===== config.mk =====
export PLATFORM = ihp-sg13g2
export DESIGN_NAME = firtap_mc
export DESIGN_NICKNAME = d
export VERILOG_FILES = /design/src/rtl/firtap_mc.sv
export SDC_FILE = /design/constraint.sdc
export NUM_CORES = 2
export LEC_CHECK = 0
export ABC_CLOCK_PERIOD_IN_PS = 13000
export BUFFER_PORTS_ARGS = -buffer_cell sg13g2_buf_2
export CAP_MARGIN = 15
export CELL_PAD_IN_SITES_DETAIL_PLACEMENT = 1
export CELL_PAD_IN_SITES_GLOBAL_PLACEMENT = 2
export CORE_MARGIN = 25
export CORE_UTILIZATION = 30
export CTS_CLUSTER_SIZE = 7
export DETAILED_ROUTE_END_ITERATION = 7
export GPL_ROUTABILITY_DRIVEN = 0
export GPL_TIMING_DRIVEN = 0
export PLACE_DENSITY_LB_ADDON = 0.1
export SLEW_MARGIN = 30
export SYNTH_ARGS = -nofsm -noshare
export SYNTH_HDL_FRONTEND = slang
export SYNTH_SLANG_ARGS = --single-unit

===== constraint.sdc =====
create_clock -name clk -period 13 [get_ports clk]
set_input_delay 1.95 -clock clk [delete_from_list [all_inputs] [get_ports clk]]
set_output_delay 1.95 -clock clk [all_outputs]
set_load 0.01 [all_outputs]

===== src/rtl/firtap_mc.sv =====
// firtap_mc -- one tap of a transposed/systolic FIR chain with interleaved
// channels and double-buffered, atomically swappable coefficients.
//
// Each accepted sample is multiplied by the active coefficient of its
// channel. The previous tap's partial sum is added to that product. The
// sample, its channel tag and its valid flag are forwarded to the next tap.
//
// Ports:
//   clk, rstn                 clock, asynchronous active-low reset
//   in_valid/in_ch/inX/inSum  input sample, channel tag, previous partial sum
//   outX_valid/outX_ch/outX   forwarded sample, SAMPLE_SHIFT clocks later
//   outSum_valid/outSum       MAC result, SUM_SHIFT clocks later
//   coef_wr/coef_wr_ch/coef_wr_data  write one shadow coefficient entry
//   coef_swap                 copy the whole shadow bank into the active bank
module firtap_mc #(
  parameter int XW           = 18,
  parameter int COEFW        = 25,
  parameter int OUTW         = 48,
  parameter int NCH          = 1,
  parameter int SAMPLE_SHIFT = 1,
  parameter int SUM_SHIFT    = 2,
  localparam int CHW         = (NCH > 1) ? $clog2(NCH) : 1
) (
  input  logic                    clk,
  input  logic                    rstn,
  input  logic                    in_valid,
  input  logic [CHW-1:0]          in_ch,
  input  logic signed [XW-1:0]    inX,
  input  logic signed [OUTW-1:0]  inSum,
  output logic                    outX_valid,
  output logic [CHW-1:0]          outX_ch,
  output logic signed [XW-1:0]    outX,
  output logic                    outSum_valid,
  output logic signed [OUTW-1:0]  outSum,
  input  logic                    coef_wr,
  input  logic [CHW-1:0]          coef_wr_ch,
  input  logic signed [COEFW-1:0] coef_wr_data,
  input  logic                    coef_swap
);

  logic signed [COEFW-1:0] r_shadow [NCH];
  logic signed [COEFW-1:0] r_active [NCH];

  // The swap copies the shadow contents as they were before this edge. A
  // write at the same edge therefore reaches only the shadow bank. Channel
  // numbers at or above NCH match no entry, so such writes are dropped.
  always_ff @(posedge clk or negedge rstn) begin
    if (!rstn) begin
      for (int i = 0; i < NCH; i++) begin
        r_shadow[i] <= '0;
        r_active[i] <= '0;
      end
    end else begin
      for (int i = 0; i < NCH; i++) begin
        if (coef_swap) r_active[i] <= r_shadow[i];
        if (coef_wr && (coef_wr_ch == CHW'(i))) r_shadow[i] <= coef_wr_data;
      end
    end
  end

  // Active coefficient lookup. A channel tag at or above NCH selects no
  // entry. Its coefficient is 0, so its product is 0.
  logic signed [COEFW-1:0] w_coef;
  always_comb begin
    w_coef = '0;
    for (int i = 0; i < NCH; i++) begin
      if (in_ch == CHW'(i)) w_coef = r_active[i];
    end
  end

  logic signed [XW+COEFW-1:0] w_prodFull;
  logic signed [OUTW-1:0]     w_prodExt;
  assign w_prodFull = inX * w_coef;
  assign w_prodExt  = OUTW'(w_prodFull);

  logic signed [OUTW-1:0] r_prod;
  logic signed [OUTW-1:0] r_sumD;
  logic signed [OUTW-1:0] r_acc;
  logic                   r_v1;
  logic                   r_v2;

  // Two-stage MAC. Invalid cycles carry zeros, so the output reads 0 in gaps.
  // The add wraps modulo 2^OUTW.
  always_ff @(posedge clk or negedge rstn) begin
    if (!rstn) begin
      r_prod <= '0;
      r_sumD <= '0;
      r_v1   <= 1'b0;
      r_acc  <= '0;
      r_v2   <= 1'b0;
    end else begin
      r_prod <= in_valid ? w_prodExt : '0;
      r_sumD <= in_valid ? inSum : '0;
      r_v1   <= in_valid;
      r_acc  <= r_sumD + r_prod;
      r_v2   <= r_v1;
    end
  end

  // Extra sum-path delay aligns this tap with the sum path of the chain.
  if (SUM_SHIFT > 2) begin : g_sumTail
    localparam int TD = SUM_SHIFT - 2;
    logic signed [OUTW-1:0] r_sumPipe [TD];
    logic                   r_vPipe   [TD];
    always_ff @(posedge clk or negedge rstn) begin
      if (!rstn) begin
        for (int i = 0; i < TD; i++) begin
          r_sumPipe[i] <= '0;
          r_vPipe[i]   <= 1'b0;
        end
      end else begin
        r_sumPipe[0] <= r_acc;
        r_vPipe[0]   <= r_v2;
        for (int i = 1; i < TD; i++) begin
          r_sumPipe[i] <= r_sumPipe[i-1];
          r_vPipe[i]   <= r_vPipe[i-1];
        end
      end
    end
    assign outSum       = r_sumPipe[TD-1];
    assign outSum_valid = r_vPipe[TD-1];
  end else begin : g_sumDirect
    assign outSum       = r_acc;
    assign outSum_valid = r_v2;
  end

  logic signed [XW-1:0] r_xPipe  [SAMPLE_SHIFT];
  logic [CHW-1:0]       r_chPipe [SAMPLE_SHIFT];
  logic                 r_vxPipe [SAMPLE_SHIFT];

  // The sample path shifts every clock, whether or not the input is valid.
  always_ff @(posedge clk or negedge rstn) begin
    if (!rstn) begin
      for (int i = 0; i < SAMPLE_SHIFT; i++) begin
        r_xPipe[i]  <= '0;
        r_chPipe[i] <= '0;
        r_vxPipe[i] <= 1'b0;
      end
    end else begin
      r_xPipe[0]  <= inX;
      r_chPipe[0] <= in_ch;
      r_vxPipe[0] <= in_valid;
      for (int i = 1; i < SAMPLE_SHIFT; i++) begin
        r_xPipe[i]  <= r_xPipe[i-1];
        r_chPipe[i] <= r_chPipe[i-1];
        r_vxPipe[i] <= r_vxPipe[i-1];
      end
    end
  end

  assign outX       = r_xPipe[SAMPLE_SHIFT-1];
  assign outX_ch    = r_chPipe[SAMPLE_SHIFT-1];
  assign outX_valid = r_vxPipe[SAMPLE_SHIFT-1];

endmodule


**After elaboration in Yosys (flattened, before gate mapping)**

Cells that the tools add are included.

- Flip-flop bits (word level): 215
- Logic and storage cells: 16
- Output and inout bits: 69

- Reduce and logical (&&, ||, !) cells: 1
- Multiplexer cells: 3
- Bitwise gates (word level): 1
- Multipliers: 1
- Add/subtract/negate cells: 1

Operators by type and width:

| kind | count |
|---|---|
| $mux W48 | 2 |
| $add A48 B48 Y48 | 1 |
| $mul A18 B25 Y43 | 1 |
| $mux W25 | 1 |
| $logic_and A1 B1 Y1 | 1 |
| $not A1 Y1 | 1 |

**Depth between registers and ports, before layout**

- Depth after elaboration: 3
- Gate-level depth with buffers: 38
- Gate-level depth less buffers: 29

**Worst setup path before layout**

OpenSTA, ideal clock, no wires.

- Path kind: input port to flip-flop
- Start: input port inX[8]
- End: register r_prod[41]
- Data arrival time: 5.944 ns
- Data required time: 12.875 ns
- Setup time: 0.125 ns
- Setup slack: 6.931 ns
- Stages: 35
- Path through: buf_4 -> nand2_1 -> xor2_1 -> xor2_1 -> xnor2_1 -> mux2_1 -> buf_2 -> and2_1 -> buf_1 -> o21ai_1 -> xor2_1 -> xnor2_1 -> buf_4 -> xor2_1 -> buf_4 -> or3_1 -> buf_1 -> a221oi_1 -> nor4_1 -> a221oi_1 -> a221oi_1 -> o21ai_1 -> a21oi_2 -> o21ai_1 -> a21oi_2 -> o21ai_1 -> a22oi_1 -> o21ai_1 -> a21oi_2 -> o21ai_1 -> a21oi_2 -> o21ai_1 -> a221oi_1 -> or3_1 -> a21oi_2

- Cells in the longest elaborated chain, start to end: 2

Ends and longest elaborated chain:

| what | RTL line | text |
|---|---|---|
| start: declaration | 28 | `input logic signed [XW-1:0] inX,` |
| $mul A18 B25 Y43 | 73 | `assign w_prodFull = inX * w_coef;` |
| $mux W48 | 92 | `r_prod <= in_valid ? w_prodExt : '0;` |
| end signal: assignment | 92 |  |
| end: declaration | 76 | `logic signed [OUTW-1:0] r_prod;` |

No other way between the ends.
A chain may end at the register's enable or synchronous reset.

**Worst setup path in the final report**

- Start: input port in_ch
- End: register r_prod[41]

- Cells in the longest elaborated chain, start to end: 3

Ends and longest elaborated chain:

| what | RTL line | text |
|---|---|---|
| start: declaration | 27 | `input logic [CHW-1:0] in_ch,` |
| $mux W25 | 67 | `if (in_ch == CHW'(i)) w_coef = r_active[i];` |
| $mul A18 B25 Y43 | 73 |  |
| $mux W48 | 92 |  |

No other way between the ends.

==> impl_metrics.csv <==
group,metric,value,unit
outcome,status,"finished, final reports clean",
synth,synth_top_area_cell,"dfrbpq_1",
worst_setup_path,cp-start-kind,"input port",
power,clockPowerShare,10.9,%
sta,clock-skew-final,0.0152,ns
worst_setup_path,slowest_delay,0.45,ns
place,placedCellCount,5433,
worst_setup_path,criticalPathCategory,"input port to flip-flop",
worst_setup_path,cp-startpoint,"in_ch",
clock_tree,cts_tree,"built",
worst_setup_path,endpoint_kind,"flip-flop",
global_routing,gr-total-overflow,0,
power,p_sw,2.96,mW
sta,finalMaxSlewViolations,0,
drt,wl_metal2,90800,um
die,die_area,245000,um^2
finish,drive_above_1_share,8.15,%
worst_setup_path,cp.depth,47,
clock_tree,ctsHtreeMaxLevel,3,
clock_tree,cts_buffers,39,
sta,hold_ws,0.203,ns
drt,vias,34400,
worst_setup_path,worst-r2r-cell-count,39,
job,drv_cap,0,
power,p_leak,8030,nW
synth,yosys.area.top_type_share,17.3,%
finish,area_growth,9.00,%
worst_hold_path,hold_start,"r_v1$_DFF_PN0_",
worst_setup_path,r2r_start,"r_active[0]$_DFFE_PN0P_",
drt,ant_nets,0,
synth,syn_nets,5096,
place,place_hpwl,176000,um
sta,fin_crit_sh,88.5,%
synth,ys_seq_area_share,17.3,%
synth,syn_area_per_cell,11.9,um^2
synth,synth_most_common_cell,"nand2_1",
power,power_frac_seq,17.9,%
synth,synth_area,59300,um^2
drt,wirelength,204000,um
synth,synth_cell_types,36,
worst_hold_path,hold_class,"flip-flop to flip-flop",
sta,tns,0,ns
sta,drv_fanout,0,
sta,max_freq,86.9,MHz
die,start_util,30.2,%
synth,ys_warn_count,1,
finish,instances_no_fill,5478,
synth,synth_area_leaders,"dfrbpq_1, xnor2_1, nand2_1",
die,num_io_pins,167,
worst_setup_path,cp_common_cell,"buf_1",
clock_tree,cts_root_buffer,"buf_16",
worst_setup_path,crit_required,13.17,ns
worst_setup_path,reg2reg_to,"r_prod[46]$_DFF_PN0_",
clock_tree,clock-sinks,210,
die,fp.dieW,495,um
sta,period_needed,11.50,ns
synth,synth_commonest_cells,"nand2_1, xnor2_1, o21ai_1, nor2_1, a21oi_1",
drt,drt-initial-drc-count,1664,
sta,timing.slew.headroom,75.1,%
die,core,196000,um^2
worst_setup_path,critPathMaxFanout,8,
global_routing,grt_pass1_vias,36200,
global_routing,grt_pass1_wl,287000,um
clock_tree,clkTransAtPathRegs,0.02,ns
finish,finalNetCount,5572,
worst_setup_path,cp-endpoint,"r_prod[41]$_DFF_PN0_",
global_routing,grt_use_total,10.6,%
drt,metal3_length,106000,um
clock_tree,clkLatencyLatePin,0.30,ns
synth,synth_seq_cells,210,
drt,wl_per_cell,37.2,um
drt,via_per_inst,6.28,
clock_tree,cts_buffer_depth,3,
sta,rsz0062_at_grt,"false",
die,row_count,117,
clock_tree,cts_setup_buffers,0,
sta,finalHoldViolations,0,
worst_setup_path,critPathTopFamily,"buffers and inverters",
sta,worst_slew_pin_slew,0.624,ns
worst_setup_path,crit_buf_inv,27,
clock_tree,cts.repair.resized,0,
global_routing,antenna_found_initial,3,
drt,drc,0,
clock_tree,hold_buffers,0,
power,power.total,6.43,mW
sta,setup_viol,0,
drt,drtPass1Iterations,5,
drt,wl_metal4,6270,um
synth,synth-main-ff-cell,"dfrbpq_1",
synth,netlist_instances,4998,
power,p_int,3.47,mW
power,p_comb_share,71.2,%
worst_setup_path,regToRegSetupSlack,6.31,ns
die,fp.dieH,495,um
worst_setup_path,cp_data_arrival_time,11.67,ns
worst_setup_path,cp_slowest_cell,"buf_1",
power,power_density,99.5,nW/um^2
global_routing,grt_max_degree,9,
die,tap_cells,0,
place,port_buffers,165,
power,switching_share,46.0,%
power,ir_worst_vdd,4.12,mV
metrics by stage:
step / area [um^2] / worst slack (ns) / utilization (%)
5_1_grt: 64600 / 0.705 / 32.9
3_3_place_gp: 60800 / 4.89 / 31.0
3_5_place_dp: 62800 / 0.994 / 32.0
6_report: 64700 / 1.50 / 32.9
4_1_cts: 64600 / 1.36 / 32.9
2_1_floorplan: 59300 / 6.93 / -
metal layers:
metal   vias up  global-route usage (%)  share of wire [%]
Metal2    16300                    21.8                 45
Metal3      594                    20.1                 52
Metal1    17500                       -                  -
Metal5        -                   0.108               0.39
Metal4       38                   0.300                3.1
worst reg2reg max path, delay by kind of cell (launching register included):
| family | cells | stage delay, ns |
|---|---|---|
| buffers and inverters | 13 | 2.40 |
| AOI/OAI and AO/OA | 14 | 2.00 |
| and+or+nand+nor | 12 | 1.95 |
| DFF | 1 | 0.18 |
kinds of logic after synthesis:
kind of cell,after synthesis,synth area share [%]
AND/OR/NAND/NOR,1991,28.1
multiplexers,79,2.42
AO/OA/AOI/OAI,1113,18.6
buffers and inverters,660,10.4
flip-flops,210,17.3
XOR/XNOR,945,23.1
cells in the final DEF, fill, tap and decap left out, types with 13 or more instances in the layout:
master,count
buf_4,52
dfrbpq_1,210
inv_1,122
a21o_1,131
or3_1,24
xnor2_1,657
mux2_1,79
or2_1,106
nand3_1,103
buf_16,48
nand3b_1,22
nor2_1,358
buf_2,275
buf_8,46
a21oi_1,329
buf_1,593
o21ai_1,494
nor2b_1,77
nor3_1,75
xor2_1,288
and3_1,41
a221oi_1,47
nand4_1,87
nand2b_1,81
nor4_1,13
a22oi_1,103
and2_1,201
nand2_1,776
worst min path at each step:
stage	endpoint	cells past startpoint
3_5_place_dp	outSum_valid$_DFF_PN0_	0
6_report	outSum_valid$_DFF_PN0_	0
5_1_grt	outSum_valid$_DFF_PN0_	0
3_3_place_gp	outSum_valid$_DFF_PN0_	0
2_1_floorplan	outSum_valid$_DFF_PN0_	0
4_1_cts	outSum_valid$_DFF_PN0_	0
flip-flops by register name, summed over array words and instances, names as in the netlist:
register      flops
outSum           48
outSum_valid      1
r_shadow         25
r_prod           43
r_active         25
r_sumD           48
outX             18
outX_ch           1
r_v1              1
power by group through the flow:
stage | clock network (mW) | registers (mW) | logic (mW)
2_1_floorplan | 0 | 1.17 | 3.52
3_3_place_gp | 0 | 1.17 | 4.49
3_5_place_dp | 0 | 1.16 | 4.61
4_1_cts | 0.711 | 1.15 | 4.63
5_1_grt | 0.740 | 1.16 | 5.16
6_report | 0.701 | 1.15 | 4.58
area by class of cell:
cell class / instances / area (um^2)
diodes: 4 / 21.8
repair buffers: 435 / 3460
inverters: 122 / 664
multi-input cells: 4128 / 42900
fillers: 15000 / 132000
plain buffers: 538 / 5500
clock buffers: 41 / 1860
flip-flops and latches: 210 / 10300
Note: power is estimated with default switching activity, not from simulation.
